`src/rtl/pc_pkg.sv`:
```
`default_nettype none
// ============================================================================
//  Module   : pc_pkg
//  Brief    : Shared encodings and helpers for the program-counter generator
//  Revision : 1.0  initial release
// ============================================================================
package pc_pkg;

  // Next-pc source select encodings
  localparam logic [1:0] PC_SEL_SEQ = 2'b00;
  localparam logic [1:0] PC_SEL_IMM = 2'b01;
  localparam logic [1:0] PC_SEL_ALU = 2'b10;
  localparam logic [1:0] PC_SEL_RET = 2'b11;

  // A redirect target is usable only when it is word aligned
  function automatic logic is_misaligned(input logic [1:0] lo_bits);
    return lo_bits != 2'b00;
  endfunction

endpackage
`default_nettype wire

```
`src/rtl/pc_ras.sv`:
```
`default_nettype none
// ============================================================================
//  Module   : pc_ras
//  Brief    : Circular return-address stack; a push when full overwrites the
//             oldest entry, a pop when empty does nothing
//  Revision : 1.0  initial release
// ============================================================================
module pc_ras
  import pc_pkg::*;
#(
  parameter int unsigned ADDR_W    = 11,
  parameter int unsigned RAS_DEPTH = 4
) (
  input  logic              clk,
  input  logic              rst,
  input  logic              push,
  input  logic              pop,
  input  logic [ADDR_W-1:0] push_data,
  output logic [ADDR_W-1:0] top,
  output logic              empty,
  output logic              full
);

  localparam int unsigned      PTR_W   = $clog2(RAS_DEPTH);
  localparam int unsigned      CNT_W   = $clog2(RAS_DEPTH + 1);
  localparam logic [CNT_W-1:0] C_DEPTH = CNT_W'(RAS_DEPTH);

  logic [ADDR_W-1:0] stack_q [RAS_DEPTH];
  logic [ADDR_W-1:0] stack_d [RAS_DEPTH];
  logic [PTR_W-1:0]  ptr_q, ptr_d;   // next slot to write; top is ptr_q-1
  logic [CNT_W-1:0]  cnt_q, cnt_d;

  // Pointer/count/array update; the pointer wraps naturally since depth is 2^n
  always_comb begin
    stack_d = stack_q;
    ptr_d   = ptr_q;
    cnt_d   = cnt_q;
    if (push) begin
      stack_d[ptr_q] = push_data;
      ptr_d          = ptr_q + PTR_W'(1);
      if (cnt_q != C_DEPTH) cnt_d = cnt_q + CNT_W'(1);
    end else if (pop && (cnt_q != '0)) begin
      ptr_d = ptr_q - PTR_W'(1);
      cnt_d = cnt_q - CNT_W'(1);
    end
  end

  // Pointer and occupancy registers; reset empties the stack
  always_ff @(posedge clk) begin
    if (rst) begin
      ptr_q <= '0;
      cnt_q <= '0;
    end else begin
      ptr_q <= ptr_d;
      cnt_q <= cnt_d;
    end
  end

  // Entry storage; contents are meaningless while the count excludes them
  always_ff @(posedge clk) begin
    stack_q <= stack_d;
  end

  assign top   = stack_q[ptr_q - PTR_W'(1)];
  assign empty = (cnt_q == '0);
  assign full  = (cnt_q == C_DEPTH);

endmodule
`default_nettype wire

```
`src/rtl/pc_gen.sv`:
```
`default_nettype none
// ============================================================================
//  Module   : pc_gen
//  Brief    : Program-counter generator with fetch handshake, trap vector,
//             EPC capture, misaligned-target detection and return stack
//  Revision : 1.0  initial release
// ============================================================================
module pc_gen
  import pc_pkg::*;
#(
  parameter int unsigned ADDR_W    = 11,
  parameter int unsigned RESET_VEC = 0,
  parameter int unsigned TRAP_VEC  = 'h7F0,
  parameter int unsigned INC       = 4,
  parameter int unsigned RAS_DEPTH = 4
) (
  input  logic              clk,
  input  logic              rst,
  input  logic              pc_en,
  input  logic [1:0]        pc_sel,
  input  logic [ADDR_W-1:0] imm_addr,
  input  logic [ADDR_W-1:0] alu_addr,
  input  logic              call,
  input  logic              trap_req,
  input  logic              pc_ready,
  output logic [ADDR_W-1:0] pc,
  output logic              pc_valid,
  output logic [ADDR_W-1:0] epc,
  output logic              misalign,
  output logic              ras_empty,
  output logic              ras_full
);

  localparam logic [ADDR_W-1:0] C_RESET = ADDR_W'(RESET_VEC);
  localparam logic [ADDR_W-1:0] C_TRAP  = ADDR_W'(TRAP_VEC);
  localparam logic [ADDR_W-1:0] C_INC   = ADDR_W'(INC);

  logic [ADDR_W-1:0] pc_q, pc_d;
  logic [ADDR_W-1:0] epc_q, epc_d;
  logic              pc_valid_q, pc_valid_d;
  logic              misalign_q, misalign_d;

  logic              fire;
  logic [ADDR_W-1:0] pc_inc;
  logic [ADDR_W-1:0] target;
  logic              ras_push, ras_pop;
  logic [ADDR_W-1:0] ras_top;

  assign fire   = pc_valid_q & pc_ready;
  assign pc_inc = pc_q + C_INC;   // wraps modulo 2^ADDR_W

  // Next-pc selection in priority order: trap, jump, return, sequential
  always_comb begin
    pc_d       = pc_q;
    epc_d      = epc_q;
    pc_valid_d = 1'b1;
    misalign_d = 1'b0;
    ras_push   = 1'b0;
    ras_pop    = 1'b0;
    target     = (pc_sel == PC_SEL_IMM) ? imm_addr : alu_addr;

    if (trap_req) begin
      pc_d  = C_TRAP;
      epc_d = pc_q;
    end else if (pc_en && ((pc_sel == PC_SEL_IMM) || (pc_sel == PC_SEL_ALU))) begin
      if (is_misaligned(target[1:0])) begin
        pc_d       = C_TRAP;
        epc_d      = pc_q;
        misalign_d = 1'b1;
      end else begin
        pc_d     = target;
        ras_push = call;
      end
    end else if (pc_en && (pc_sel == PC_SEL_RET)) begin
      if (!ras_empty) begin
        pc_d    = ras_top;
        ras_pop = 1'b1;
      end else if (is_misaligned(alu_addr[1:0])) begin
        // Empty stack falls back to the jalr-style target, checked like one
        pc_d       = C_TRAP;
        epc_d      = pc_q;
        misalign_d = 1'b1;
      end else begin
        pc_d = alu_addr;
      end
    end else if (fire) begin
      pc_d = pc_inc;
    end
  end

  // Architectural registers; reset discards any in-flight state
  always_ff @(posedge clk) begin
    if (rst) begin
      pc_q       <= C_RESET;
      epc_q      <= '0;
      pc_valid_q <= 1'b0;
      misalign_q <= 1'b0;
    end else begin
      pc_q       <= pc_d;
      epc_q      <= epc_d;
      pc_valid_q <= pc_valid_d;
      misalign_q <= misalign_d;
    end
  end

  pc_ras #(
    .ADDR_W    (ADDR_W),
    .RAS_DEPTH (RAS_DEPTH)
  ) u_ras (
    .clk       (clk),
    .rst       (rst),
    .push      (ras_push),
    .pop       (ras_pop),
    .push_data (pc_inc),
    .top       (ras_top),
    .empty     (ras_empty),
    .full      (ras_full)
  );

  assign pc       = pc_q;
  assign pc_valid = pc_valid_q;
  assign epc      = epc_q;
  assign misalign = misalign_q;

endmodule
`default_nettype wire

```
`config.mk`:
```
export PLATFORM = ihp-sg13g2
export DESIGN_NAME = pc_gen
export DESIGN_NICKNAME = d
export VERILOG_FILES = /design/src/rtl/pc_pkg.sv /design/src/rtl/pc_ras.sv /design/src/rtl/pc_gen.sv
export SDC_FILE = /design/constraint.sdc
export NUM_CORES = 1
export LEC_CHECK = 0
export ABC_AREA = 1
export BUFFER_PORTS_ARGS = -buffer_cell sg13g2_buf_2
export CORE_MARGIN = 25
export CORE_UTILIZATION = 60
export CTS_CLUSTER_DIAMETER = 150
export DETAILED_ROUTE_END_ITERATION = 8
export PLACE_DENSITY = 0.85
export SKIP_LAST_GASP = 1
export SLEW_MARGIN = 5
export SYNTH_ARGS = -nofsm -noshare
export SYNTH_HDL_FRONTEND = slang
export SYNTH_SLANG_ARGS = --single-unit
```
`constraint.sdc`:
```
create_clock -name clk -period 1.8 [get_ports clk]
set_input_delay 0 -clock clk [delete_from_list [all_inputs] [get_ports clk]]
set_output_delay 0 -clock clk [all_outputs]
set_load 0.05 [all_outputs]
```
Word level (Yosys, flattened, before mapping)
Index checks and enable logic that the tools add are counted.
- memory bits (read-only): 0
- register bits: 73
- bits of input ports: 30
- word-level logic and storage cells: 85
- latch bits: 0
- memories: 0
- output and inout bits: 26
- bits in writable memories: 0
- $mul: 0
- reduce and logical (&&, ||, !) cells: 18
- mux-type cells: 38
- add/subtract/negate cells: 5
- equality and inequality tests: 7
- bitwise gates (word level): 3
- $lt $le $gt $ge: 3
- divide/modulo/power cells: 0
- shifts and indexed selects: 0
- operators by type and width (cell ; number):
    $mux 11 ; 17
    $bwmux 44 ; 1
    $bmux 11 s2 ; 1
    $demux 11 s2 ; 1
    $reduce_bool 3->1 ; 5
    $mux 1 ; 13
    $add 11x3->11 const B ; 1
    $mux 3 ; 3
    $ge 3x3->1 const B ; 2
    $not 2->3 ; 2
    $reduce_bool 2->1 ; 3
    $eq 2x2->1 const B ; 2
    $logic_and 1x1->1 ; 4
    $mux 2 ; 2
    $reduce_and 4->1 ; 1
    $reduce_bool 4->1 ; 1
    $add 3x1->3 const B ; 1
    $eq 3x3->1 const B ; 1
    $logic_not 3->1 ; 1
    $lt 3x1->1 const B ; 1
    $ne 3x2->1 const B ; 1
    $ne 3x3->1 const B ; 1
    $sub 3x1->3 const B ; 1
    $add 2x1->2 const B ; 1
    other kinds (7) ; 7

Depth between registers and ports, before layout
Gate-level depths: netlist of the first run.
- word-level depth: 9
- gate-level depth with buffers: 12

Cells and area by module
Synthesis of the first run repeated with hierarchy kept, for this count alone.
- cell total of the unflattened synthesis: 463
- area total of the unflattened synthesis: 6926.4 µm²
- by module, submodules not included (module ; area each (µm²) ; sequential area each (µm²) ; instances ; cells an instance):
    pc_ras ; 4079.8 ; 2400.5 ; 1 ; 245
    pc_gen ; 2846.6 ; 1175.7 ; 1 ; 218

Least setup slack after synthesis of the first run
No wires, ideal clock.
- path kind: flip-flop to flip-flop
- start: register u_ras.cnt_q[0]
- end: register epc_q[7] (netlist: epc[7])
- path slack: 53 ps
- arrival time: 1621 ps
- cell stages (with the launch flop): 9
- cell sequence: dfrbpq_1 > nor3_1 > nand2_1 > nor2b_1 > nor3_2 > nand2b_1 > buf_2 > o21ai_1 > a21oi_1
- word-level cells in the longest chain between the ends: 3
- ends and longest elaborated chain (what ; RTL line ; RTL):
    from (decl) ; pc_ras.sv:31 ; logic [CNT_W-1:0] cnt_q, cnt_d;
    from (signal assigned) ; pc_ras.sv:55 ; cnt_q <= cnt_d;
    $logic_not 3->1 ; pc_ras.sv:65 ; assign empty = (cnt_q == '0);
    named net ras_empty ; pc_gen.sv:30 ; output logic ras_empty,
    $reduce_bool 3->1 (no line) ; - ;
    $reduce_and 4->1 (no line) ; - ;
    to (signal assigned) ; pc_gen.sv:100 ; epc_q <= epc_d;
    to (decl) ; pc_gen.sv:39 ; logic [ADDR_W-1:0] epc_q, epc_d;
The timed path passes the listed nets, and every way through them passes these cells.
A chain may end at the register's enable or synchronous reset.

Worst setup path after layout of the first run
- start: register u_ras.ptr_q[0]
- end: register pc_q[7] (netlist: pc[7])
- word-level cells in the longest chain between the ends: 9
- ends and longest elaborated chain (what ; RTL line ; RTL):
    from (decl) ; pc_ras.sv:30 ; logic [PTR_W-1:0] ptr_q, ptr_d;
    from (signal assigned) ; pc_ras.sv:54 ; ptr_q <= ptr_d;
    $sub 2x1->2 ; pc_ras.sv:64 ; assign top = stack_q[ptr_q - PTR_W'(1)];
    $not 2->3 (not written as such) ; pc_ras.sv:64 ;
    $bmux 11 s2 ; pc_ras.sv:64 ;
    $mux 11 (not written as such) (2 in series) ; pc_ras.sv:64 ;
    $mux 11 ; pc_gen.sv:75 ; if (!ras_empty) begin
    $mux 11 ; pc_gen.sv:74 ; end else if (pc_en && (pc_sel == PC_SEL_RET)) begin
    $mux 11 ; pc_gen.sv:65 ; end else if (pc_en && ((pc_sel == PC_SEL_IMM) || (pc_sel == PC_SEL_ALU))) begin
    $mux 11 ; pc_gen.sv:62 ; if (trap_req) begin
    to (signal assigned) ; pc_gen.sv:99 ; pc_q <= pc_d;
    to (decl) ; pc_gen.sv:38 ; logic [ADDR_W-1:0] pc_q, pc_d;
Every way passes these cells. The select of a mux whose other input is x is not followed.

==> results by group, run 1 <==
Run status
  • Outcome: finished with violations
  • Violated checks: max-fanout violations

Run
  • Max-cap viol count: 0

Power and ir drop
  • Part of the power in combinational logic: 0.092
  • Clock power share: 0.295
  • Sequential Power Share: 0.613
  • Static Leak: 201 nW
  • Switch share: 0.188
  • Worst VDD drop: 0.00526 V
  • Switch Pwr: 0.720 mW
  • Final total power: 3.83 mW
  • PwrDens: 450 nW/um2
  • Int Power: 3.11 mW

Critical path
  • Worst endpoint required time: 2.02 ns
  • Setup Crit Path Kind: reg2reg
  • Arr. time, crit path: 1.89 ns
  • Worst R2R Start: u_ras.ptr_q[0]
  • Crit. Startpoint: u_ras.ptr_q[0]
  • Critical Path End Type: register
  • Crit Path Max Fanout: 8
  • CP startpoint kind: register

Yosys
  • Post-synthesis register bit count: 73
  • Complex-gate fraction of the synthesized area: 0.160
  • Cells after Synth: 415
  • Mux cell area share after synthesis: 0.0752
  • Warnings from Yosys: 1
  • XOR/XNOR Fraction of Synth Area: 0.0150
  • Main combinational cell family by area after synthesis: simple AND/OR/NAND/NOR gates
  • Post-Syn Area: 6750 um2
  • Netlist cell types: 27
  • Simple-gate area share of the yosys netlist: 0.161
  • Register area share after synthesis: 0.530
  • Average size of a mapped cell: 16.3 um2

Finish
  • # diodes: 0
  • Layout area overhead: 26.2%
  • Post-layout util: 0.791
  • Fin nets: 614
  • Fraction of layout instances using a drive strength above 1: 0.158
  • Most frequent cells in the layout: dfrbpq_1 (73), tiehi (73), nand2_1 (62)

Timing
  • Headroom to the max-slew limit: 0.864
  • Final Hold Violating Endpoints: 0
  • Final Max Slew Viols: 0
  • Minimum clock period after layout: 1.67 ns
  • Final worst setup slack: 0.129 ns
  • Worst-Margin Slew: 0.342 ns
  • RSZ-0062 raised after global routing: false
  • Fin Hold WS: 0.0209 ns
  • Crit share post-route: 0.928
  • Clock skew: 0.00837 ns
  • Max-fanout violation count: 1
  • Setup TNS: 0 ns
  • Fmax: 599 MHz
  • Setup-failing EPs final: 0

GRT
  • Vias in the first global route: 3376
  • Remaining global-route overflow: 0
  • Total track usage: 0.0832
  • First-pass GRT wire length: 22200 um
  • Largest net degree at the start of global routing: 17
  • Antenna violations before repair: 0

Die
  • Tap cells: 0
  • Die Wd: 156 um
  • Initial core utilization: 0.627
  • Die ar.: 24400 um2
  • Core box area: 10800 um2
  • Chip Height: 156 um
  • Io pins: 56
  • Row count: 27

Clock network
  • Num CTS Buffers: 17
  • CTS root buffer: buf_4
  • Clock slew at reported path FFs: 0.04 ns
  • Clock Path Buffers: 2
  • H-tree Lvls: 4
  • Sink Count: 73
  • CTS tree: built
  • Skew-Pair Late Insertion Delay: 0.34 ns

Placed design
  • Post-Place Worst Slack: 0.200 ns
  • Port Buf Inserts: 55
  • DP HPWL: 11000 um
  • Routability cong.: 0.531

Routing
  • DR vias/cell: 5.99
  • Routed length per instance: 24.9 um
  • Drt drc: 0
  • First-pass DRT Iterations: 5
  • DRT antenna net count: 0
  • DR vias: 3527
  • Starting DRT DRC Count: 283
  • Final wirelength: 14700 um

Worst hold path
  • HP Class: in2reg
  • Hold Crit Start: pc_en
[Yosys cell counts]
cell      instances  area share
nor3_2            1      0.0024
nand2b_1          2      0.0027
nand2_2           4      0.0064
nand3b_1          1      0.0019
a21oi_2           1      0.0021
a21oi_1          49       0.066
xor2_1            3      0.0064
nor3_1            4      0.0054
buf_8             2      0.0070
nor2b_1           3      0.0040
nor2_2            4      0.0064
nand2_1          62       0.067
nor2_1           36       0.039
mux2_1           28       0.075
nand4_1           6      0.0097
buf_2             5      0.0067
xnor2_1           4      0.0086
a21o_1            2      0.0038
dfrbpq_1         73        0.53
tiehi             1      0.0011
inv_2             3      0.0032
nand3_1          11       0.015
nor2b_2           1      0.0019
inv_1            38       0.031
o21ai_1          38       0.051
buf_1            10       0.011
a22oi_1          23       0.037
[critical path, cell delays in order, from the launching register on]
cell           delay [ns]
dfrbpq_1             0.22
inv_1                0.08
nand2_1              0.10
inv_1                0.19
buf_1                0.18
a22oi_1              0.08
a21o_1               0.13
nand4_1              0.05
nand2_1              0.06
dlygate4sd3_1        0.38
a21oi_1              0.07
[per-layer routing]
layer	wire (um)	track usage	vias up
Metal1	-	-	1738
Metal2	7210	0.204	1602
Metal3	6330	0.131	185
Metal4	1120	0.00643	2
Metal5	2	0	-
[stage by stage]
step                      instance area (um2)  std cells
final                                    8520        589
after detailed placement                 7780        546
after floorplan                          7280        487
after CTS                                8480        586
after global routing                     8520        589
after global placement                   7780        546
[timing repair]
action | CTS | global route
setup buffers | 0 | 2
hold buffers | 16 | 1
gates resized for setup | 0 | 3
hold endpoints to repair | 16 | 1
setup endpoints to repair | 0 | 2
[registers in the layout, indices dropped and copies added, names as in the netlist]
name	count
misalign	1
u_ras.cnt_q	3
epc	11
pc	11
pc_valid	1
u_ras.ptr_q	2
u_ras.stack_q	44
[cells by family after synthesis]
kind of cell,after synthesis
buffers and inverters,58
muxes,28
and+or+nand+nor,135
AOI/OAI and AO/OA,113
other,1
xor gates and xnor gates,7
DFF,73
[final timing paths]
kind | slack (ns) | endpoint | depth (start not counted)
setup / recovery | 0.13 | pc[7] | 10
hold / removal | 0.02 | pc[0] | 4
setup reg to reg | 0.13 | pc[7] | 10
hold reg to reg | 0.28 | epc[10] | 2
[final cells by class]
class                           count  area [um2]
Timing Repair Buffer               95         965
Inverter                           41         229
Clock inverter                      7        38.1
Sequential cell                    73        3580
Clock buffer                       17         392
Multi-Input combinational cell    283        2790
Tie cell                           73         530
Fill cell                         415        2260
[power by group through the flow]
| stage | registers [mW] | logic, mW | clock network (mW) |
|---|---|---|---|
| floorplan | 2.42 | 0.152 | 0 |
| global placement | 2.37 | 0.314 | 0 |
| detailed placement | 2.37 | 0.321 | 0 |
| CTS | 2.35 | 0.344 | 1.14 |
| global route | 2.35 | 0.387 | 1.22 |
| finish | 2.35 | 0.354 | 1.13 |
No activity file was read; power rests on OpenSTA's default activity.
==> run 2, diff against run 1 <==
--- a/config.mk
+++ b/config.mk
@@ -7,13 +7,16 @@
 export LEC_CHECK = 0
 export ABC_AREA = 1
 export BUFFER_PORTS_ARGS = -buffer_cell sg13g2_buf_2
+export CELL_PAD_IN_SITES_DETAIL_PLACEMENT = 0
+export CELL_PAD_IN_SITES_GLOBAL_PLACEMENT = 1
 export CORE_MARGIN = 25
-export CORE_UTILIZATION = 60
+export CORE_UTILIZATION = 49
 export CTS_CLUSTER_DIAMETER = 150
 export DETAILED_ROUTE_END_ITERATION = 8
-export PLACE_DENSITY = 0.85
+export PLACE_DENSITY_LB_ADDON = 0.1
 export SKIP_LAST_GASP = 1
 export SLEW_MARGIN = 5
 export SYNTH_ARGS = -nofsm -noshare
 export SYNTH_HDL_FRONTEND = slang
+export SYNTH_HIERARCHICAL = 1
 export SYNTH_SLANG_ARGS = --single-unit
==> run 2 against run 1 <==
The flow still finishes with violations (max-fanout violations). Global-route usage fell by 1.5 points. Sequential cell count did not move. Die area rose by 17%. Power fell by 0.58%. Register-to-register slack barely moved. First-iteration DRC count fell by 31%. Synthesized cell count rose by 12%. Final cell count rose by 9.0%.
==> results by group, run 2 <==
GRT
  • Largest net degree at the start of global routing: 17 (unchanged)
  • Remaining global-route overflow: 0 (unchanged)
  • Antenna violations before repair: 0 (unchanged)
  • First-pass GRT wire length: 22200 um (about the same)
  • Total track usage: 0.0687 (-0.0146)
  • Vias in the first global route: 3571 (+5.8%)

Routing
  • Routed length per instance: 21.8 um (-12%)
  • First-pass DRT Iterations: 4 (-1)
  • Wl on Metal2: 7050 um (-2.2%)
  • Final wirelength: 14000 um (-4.4%)
  • DRT antenna net count: 0 (unchanged)
  • Metal4 WL: 443 um (-61%)
  • DR vias: 3524 (-0.085%)
  • DR WL Metal3: 6530 um (+3.1%)
  • Starting DRT DRC Count: 194 (-31%)
  • Drt drc: 0 (unchanged)
  • DR vias/cell: 5.49 (-8.3%)

Clock network
  • Setup bufs post-CTS: 0 (unchanged)
  • Clock slew at reported path FFs: 0.04 ns (about the same)
  • CTS tree: built
  • CTS root buffer: buf_4
  • Num CTS Buffers: 17 (unchanged)
  • H-tree Lvls: 4 (unchanged)
  • Sink Count: 73 (unchanged)
  • Clock Path Buffers: 2 (unchanged)
  • Skew-Pair Late Insertion Delay: 0.34 ns (about the same)

Yosys
  • Top cells by count, synth: nand2_1 (104), dfrbpq_1 (73), o21ai_1 (69), inv_1 (48), a21oi_1 (34)
  • Post-synthesis register bit count: 73 (unchanged)
  • Top-area cell type share of the netlist area: 0.516 (-0.0133)
  • Post-Syn Area: 6930 um2 (+2.6%)
  • Register area share after synthesis: 0.516 (-0.0133)
  • Dominant cells by area after synthesis: dfrbpq_1 (52%), nand2_1 (11%), o21ai_1 (9.0%)
  • Synth area leader: dfrbpq_1
  • Warnings from Yosys: 4 (+3)
  • Average size of a mapped cell: 15.0 um2 (-8.1%)
  • Dominant synthesized flop cell: dfrbpq_1
  • Most numerous cell in the Yosys netlist: nand2_1
  • Netlist cell types: 29 (+7.4%)
  • Cells after Synth: 463 (+12%)

Die
  • Core box area: 13800 um2 (+28%)
  • Chip Height: 169 um (+8.2%)
  • Initial core utilization: 0.501 (-0.126)
  • Io pins: 56 (unchanged)
  • Tap cells: 0 (unchanged)
  • Die Wd: 169 um (+8.2%)
  • Row count: 31 (+15%)
  • Die ar.: 28500 um2 (+17%)

Run status
  • Violated checks: max-fanout violations
  • Outcome: finished with violations

Finish
  • Layout area overhead: 25.6%
  • Max reg flops: 44 (unchanged)
  • Fin nets: 667 (+8.6%)
  • # diodes: 0 (unchanged)
  • Fillers: 743 (+79%)
  • Most common cell after layout, fill and taps aside: nand2_1
  • Most frequent cells in the layout: nand2_1 (104), dfrbpq_1 (73), tiehi (73)
  • Fraction of layout instances using a drive strength above 1: 0.150 (-0.00836)
  • Post-layout util: 0.629 (-0.162)
  • Reg with most FFs: u_ras/stack_q

Timing
  • Fin Hold WS: 0.0158 ns (-0.00510 ns)
  • Final Max Slew Viols: 0 (unchanged)
  • Clock skew: 0.00814 ns (-0.000230 ns)
  • RSZ-0062 raised after global routing: true
  • Minimum clock period after layout: 1.68 ns (+0.0103 ns)
  • Headroom to the max-slew limit: 0.886 (+0.0224)
  • Setup-failing EPs final: 0 (unchanged)
  • Setup TNS: 0 ns (unchanged)
  • Final Hold Violating Endpoints: 0 (unchanged)
  • Worst-Margin Slew: 0.285 ns (-0.0562 ns)
  • Fmax: 595 MHz (-0.61%)
  • Max-fanout violation count: 1 (unchanged)
  • Crit share post-route: 0.934 (+0.00574)

Placed design
  • DP HPWL: 10800 um (-2.5%)
  • Port Buf Inserts: 55 (unchanged)
  • Routability cong.: 0.533 (+0.36%)

Critical path
  • Arr. time, crit path: 1.89 ns (about the same)
  • Crit path largest cell delay: 0.41 ns (+0.03 ns)
  • Setup Crit Path Kind: reg2reg
  • Critical path's slowest cell: dlygate4sd3_1
  • Critical Path End Type: register
  • Worst endpoint required time: 2.01 ns (about the same)
  • Crit Path Max Fanout: 7 (-1)
  • CP startpoint kind: register
  • Most frequent CP cell: a22oi_1
  • CP cell instances: nor2_2, buf_1, a22oi_1, nand2_1, a22oi_1, a21o_1, a221oi_1, dlygate4sd3_1

Worst hold path
  • HP Class: in2reg

Power and ir drop
  • Static Leak: 364 nW (+81%)
  • Worst VDD drop: 0.0105 V (+99%)
  • PwrDens: 438 nW/um2 (-2.7%)

Run
  • Max-cap viol count: 0 (unchanged)
[run 2: cell types whose count changed after synthesis, moves of 10 or more]
cell	change
nor2_1	-25
nand2_1	+42
a21oi_1	-15
mux2_1	-28
o21ai_1	+31
inv_1	+10
[run 2: power by group]
part | internal [mW] | switching [mW]
clock | 0.681 | 0.444
combinational | 0.122 | 0.221
sequential | 2.30 | 0.0408
total | 3.10 | 0.706
[run 2: final cells by class]
| class | count | area (um2) | share of cell area |
|---|---|---|---|
| clock buffer | 17 | 392 | 0.0450 |
| clock inverter | 7 | 38.1 | 0.00438 |
| inverter | 53 | 301 | 0.0346 |
| multi-input combinational | 312 | 2790 | 0.320 |
| sequential | 73 | 3580 | 0.411 |
| tie | 73 | 530 | 0.0609 |
| timing repair buffer | 107 | 1080 | 0.124 |
[run 2: cell families (layout without fill, tap and decap cells)]
group           count (synthesis)  in the layout  synth area share
other cells                     2             73           0.00210
simple gates                  169            169             0.198
flops                          73             73             0.516
compound gates                137            137             0.192
xor+xnor                        6              6            0.0126
buf+inv                        76            184            0.0796
[run 2: layer usage]
layer,vias to the layer above,global-route usage,part of all wire
Metal1,1874,-,-
Metal2,1578,0.168,0.50
Metal3,72,0.112,0.47
Metal4,0,0.000790,0.032
Metal5,-,0,0
[run 2: repair_timing]
| action | 4_1_cts | 5_1_grt |
|---|---|---|
| hold endpoints to repair | 17 | 2 |
| setup endpoints to repair | 0 | 3 |
| gates resized for setup | 0 | 2 |
| hold buffers | 20 | 2 |
[run 2: stage by stage]
step	cell area, um2	total power [mW]	instances	setup slack (ns)
floorplan	7440	2.57	534	0.408
global placement	7910	2.67	596	0.335
detailed placement	7910	2.68	596	0.292
CTS	8670	3.83	640	0.0850
global route	8700	3.95	642	-0.0230
finish	8700	3.81	642	0.119
[run 2: critical path, delay by kind of cell, from the launching register on]
| kind | cells | cell delay [ns] |
|---|---|---|
| buffers and inverters | 2 | 0.64 |
| AO/OA/AOI/OAI | 4 | 0.45 |
| AND/OR/NAND/NOR | 2 | 0.25 |
| flip-flops | 1 | 0.23 |
[run 2: path summary, 6_finish.rpt]
check	to	from	slack (ns)	cells past startpoint
worst max-delay path	pc[2]	u_ras/ptr_q[1]	0.12	8
worst min-delay path	pc[7]	alu_addr[7]	0.02	5
worst max register to register	pc[2]	u_ras/ptr_q[1]	0.12	8
worst min register to register	epc[10]	epc[10]	0.29	2
==> run 3, diff against run 2 <==
--- a/config.mk
+++ b/config.mk
@@ -10,7 +10,8 @@
 export CELL_PAD_IN_SITES_DETAIL_PLACEMENT = 0
 export CELL_PAD_IN_SITES_GLOBAL_PLACEMENT = 1
 export CORE_MARGIN = 25
-export CORE_UTILIZATION = 49
+export CORE_UTILIZATION = 25
+export CTS_BUF_LIST = sg13g2_buf_8
 export CTS_CLUSTER_DIAMETER = 150
 export DETAILED_ROUTE_END_ITERATION = 8
 export PLACE_DENSITY_LB_ADDON = 0.1
==> run 3 against run 2 <==
The run still ends with max-fanout violations unresolved. Routed wire length grew 15%. Critical path depth grew 2. Worst setup slack gained 0.19 ns. Sequential share of layout area grew 1.7 points. Critical endpoint is now epc[8]. Largest cell class unchanged. Largest power group unchanged.
==> results by group, run 3 (synthesized netlist as in run 2, its figures left out) <==
Run status
  • Outcome: finished with violations
  • Violated checks: max-fanout violations

Finish
  • Fin nets: 646 (-3.1%)
  • Layout area overhead: 20.7%
  • Fraction of layout instances using a drive strength above 1: 0.151 (+0.00184)
  • Area occupied by registers: 3580 um2 (unchanged)
  • # diodes: 0 (unchanged)
  • Post-layout util: 0.311 (-0.318)
  • Reg with most FFs: u_ras/stack_q
  • Fin area: 8360 um2 (-3.9%)
  • Multi-input logic area: 2790 um2 (unchanged)
  • Most common cell after layout, fill and taps aside: nand2_1
  • Post-route insts no fill: 621 (-3.3%)
  • Most frequent cells in the layout: nand2_1 (104), dfrbpq_1 (73), tiehi (73)
  • Max reg flops: 44 (unchanged)
  • Fillers: 1867 (+150%)

Die
  • Io pins: 56 (unchanged)
  • Core box area: 26900 um2 (+95%)
  • Row count: 43 (+39%)
  • Tap cells: 0 (unchanged)
  • Die ar.: 46900 um2 (+64%)
  • Initial core utilization: 0.257 (-0.243)
  • Die Wd: 216 um (+28%)
  • Chip Height: 216 um (+28%)

Timing
  • Max-fanout violation count: 1 (unchanged)
  • Crit share post-route: 0.829 (-0.105)
  • RSZ-0062 raised after global routing: false
  • Fin Hold WS: 0.0452 ns (+0.0294 ns)
  • Fmax: 670 MHz (+13%)
  • Minimum clock period after layout: 1.49 ns (-0.188 ns)
  • Final worst setup slack: 0.307 ns (+0.188 ns)
  • Final Max Slew Viols: 0 (unchanged)
  • Setup-failing EPs final: 0 (unchanged)
  • Final Hold Violating Endpoints: 0 (unchanged)
  • Clock skew: 0.00442 ns (-0.00372 ns)
  • Headroom to the max-slew limit: 0.859 (-0.0269)
  • Setup TNS: 0 ns (unchanged)
  • Worst-Margin Slew: 0.353 ns (+0.0675 ns)

Clock network
  • CTS tree: built
  • Sink Count: 73 (unchanged)
  • Skew-Pair Late Insertion Delay: 0.23 ns (-0.11 ns)
  • Clock Path Buffers: 2 (unchanged)
  • Num CTS Buffers: 17 (unchanged)
  • Setup bufs post-CTS: 0 (unchanged)
  • Clock slew at reported path FFs: 0.03 ns (about the same)
  • H-tree Lvls: 4 (unchanged)
  • CTS root buffer: buf_8

Routing
  • DRT antenna net count: 0 (unchanged)
  • First-pass DRT Iterations: 4 (unchanged)
  • Final wirelength: 16100 um (+15%)
  • DR vias/cell: 5.41 (-1.4%)
  • Drt drc: 0 (unchanged)
  • Metal4 WL: 102 um (-77%)
  • Starting DRT DRC Count: 118 (-39%)
  • DR WL Metal3: 7520 um (+15%)
  • Routed length per instance: 26.0 um (+19%)
  • Wl on Metal2: 8500 um (+21%)
  • DR vias: 3360 (-4.7%)

Critical path
  • FF-to-FF setup slack: 0.31 ns (+0.19 ns)
  • Arr. time, crit path: 1.60 ns (-0.29 ns)
  • Worst endpoint required time: 1.91 ns (-0.10 ns)
  • CP startpoint kind: register
  • Setup Crit Path Kind: reg2reg
  • Crit Path Max Fanout: 8 (+1)
  • Critical Path End Type: register

Placed design
  • Routability cong.: 0.511 (-4.1%)
  • DP HPWL: 12800 um (+19%)
  • Post-Place Worst Slack: 0.241 ns (-0.0513 ns)
  • Area after DPL: 7910 um2 (unchanged)
  • Placed insts: 596 (unchanged)
  • Port Buf Inserts: 55 (unchanged)

GRT
  • Remaining global-route overflow: 0 (unchanged)
  • First-pass GRT wire length: 24300 um (+9.4%)
  • Vias in the first global route: 3607 (+1.0%)
  • Antenna violations before repair: 0 (unchanged)
  • Total track usage: 0.0470 (-0.0216)
  • Largest net degree at the start of global routing: 17 (unchanged)

Worst hold path
  • HP Class: in2reg

Power and ir drop
  • Part of the power in combinational logic: 0.083 (-0.007)
  • PwrDens: 459 nW/um2 (+4.9%)
  • Int Power: 3.10 mW (-0.12%)
  • Clock power share: 0.306 (+0.011)
  • Static Leak: 1180 nW (+220%)
  • Sequential Power Share: 0.610 (-0.005)
  • Switch Pwr: 0.740 mW (+4.9%)
  • Switch share: 0.193 (+0.00746)
  • Final total power: 3.84 mW (+0.83%)
  • Worst VDD drop: 0.00701 V (-33%)

Run
  • Max-cap viol count: 0 (unchanged)
==> run 3: changes by cell type in the layout (fill, tap and decap cells not counted), sizes merged <==
cell         previous run  this run
dlygate4sd3            22         1
==> run 3: layout make-up <==
type | instances | area share
inverters | 53 | 0.0360
repair buffers | 86 | 0.0876
tie cells | 73 | 0.0633
clock inverters | 7 | 0.00456
flip-flops and latches | 73 | 0.428
clock buffers | 17 | 0.0479
multi-input cells | 312 | 0.333
==> run 3: final timing paths <==
check | startpoint | to | cells past startpoint
worst max-delay path | u_ras/cnt_q[0] | epc[8] | 10
worst min-delay path | imm_addr[10] | pc[10] | 5
worst max register to register | u_ras/cnt_q[0] | epc[8] | 10
worst min register to register | epc[4] | epc[4] | 2
==> run 3: power by group through the flow <==
stage          registers, mW  logic, mW  clock network (mW)
5_1_grt                 2.35      0.360                1.28
3_5_place_dp            2.37      0.323                   0
4_1_cts                 2.35      0.326                1.22
6_report                2.35      0.321                1.18
2_1_floorplan           2.42      0.153                   0
3_3_place_gp            2.37      0.323                   0
==> run 3: metal layers <==
layer	vias to the layer above	global-route usage	share of wire
Metal1	1835	-	-
Metal2	1507	0.112	0.53
Metal3	18	0.0796	0.47
Metal4	0	0	0.0063
Metal5	-	0	0
==> run 3: worst max-delay path, cell delays in order (launching register included) <==
cell and delay, ns:
dfrbpq_1 0.22, nor2_2 0.10, nand2_2 0.06, inv_1 0.10
nor2b_1 0.19, nand2_2 0.08, nand3_1 0.13, nand2_2 0.13
buf_1 0.17, buf_1 0.12, a21oi_1 0.07
==> run 3: repair_timing <==
action                    in CTS  in global routing
hold endpoints to repair       3                  0
hold buffers                   1                  0
gates resized for setup        0                  0
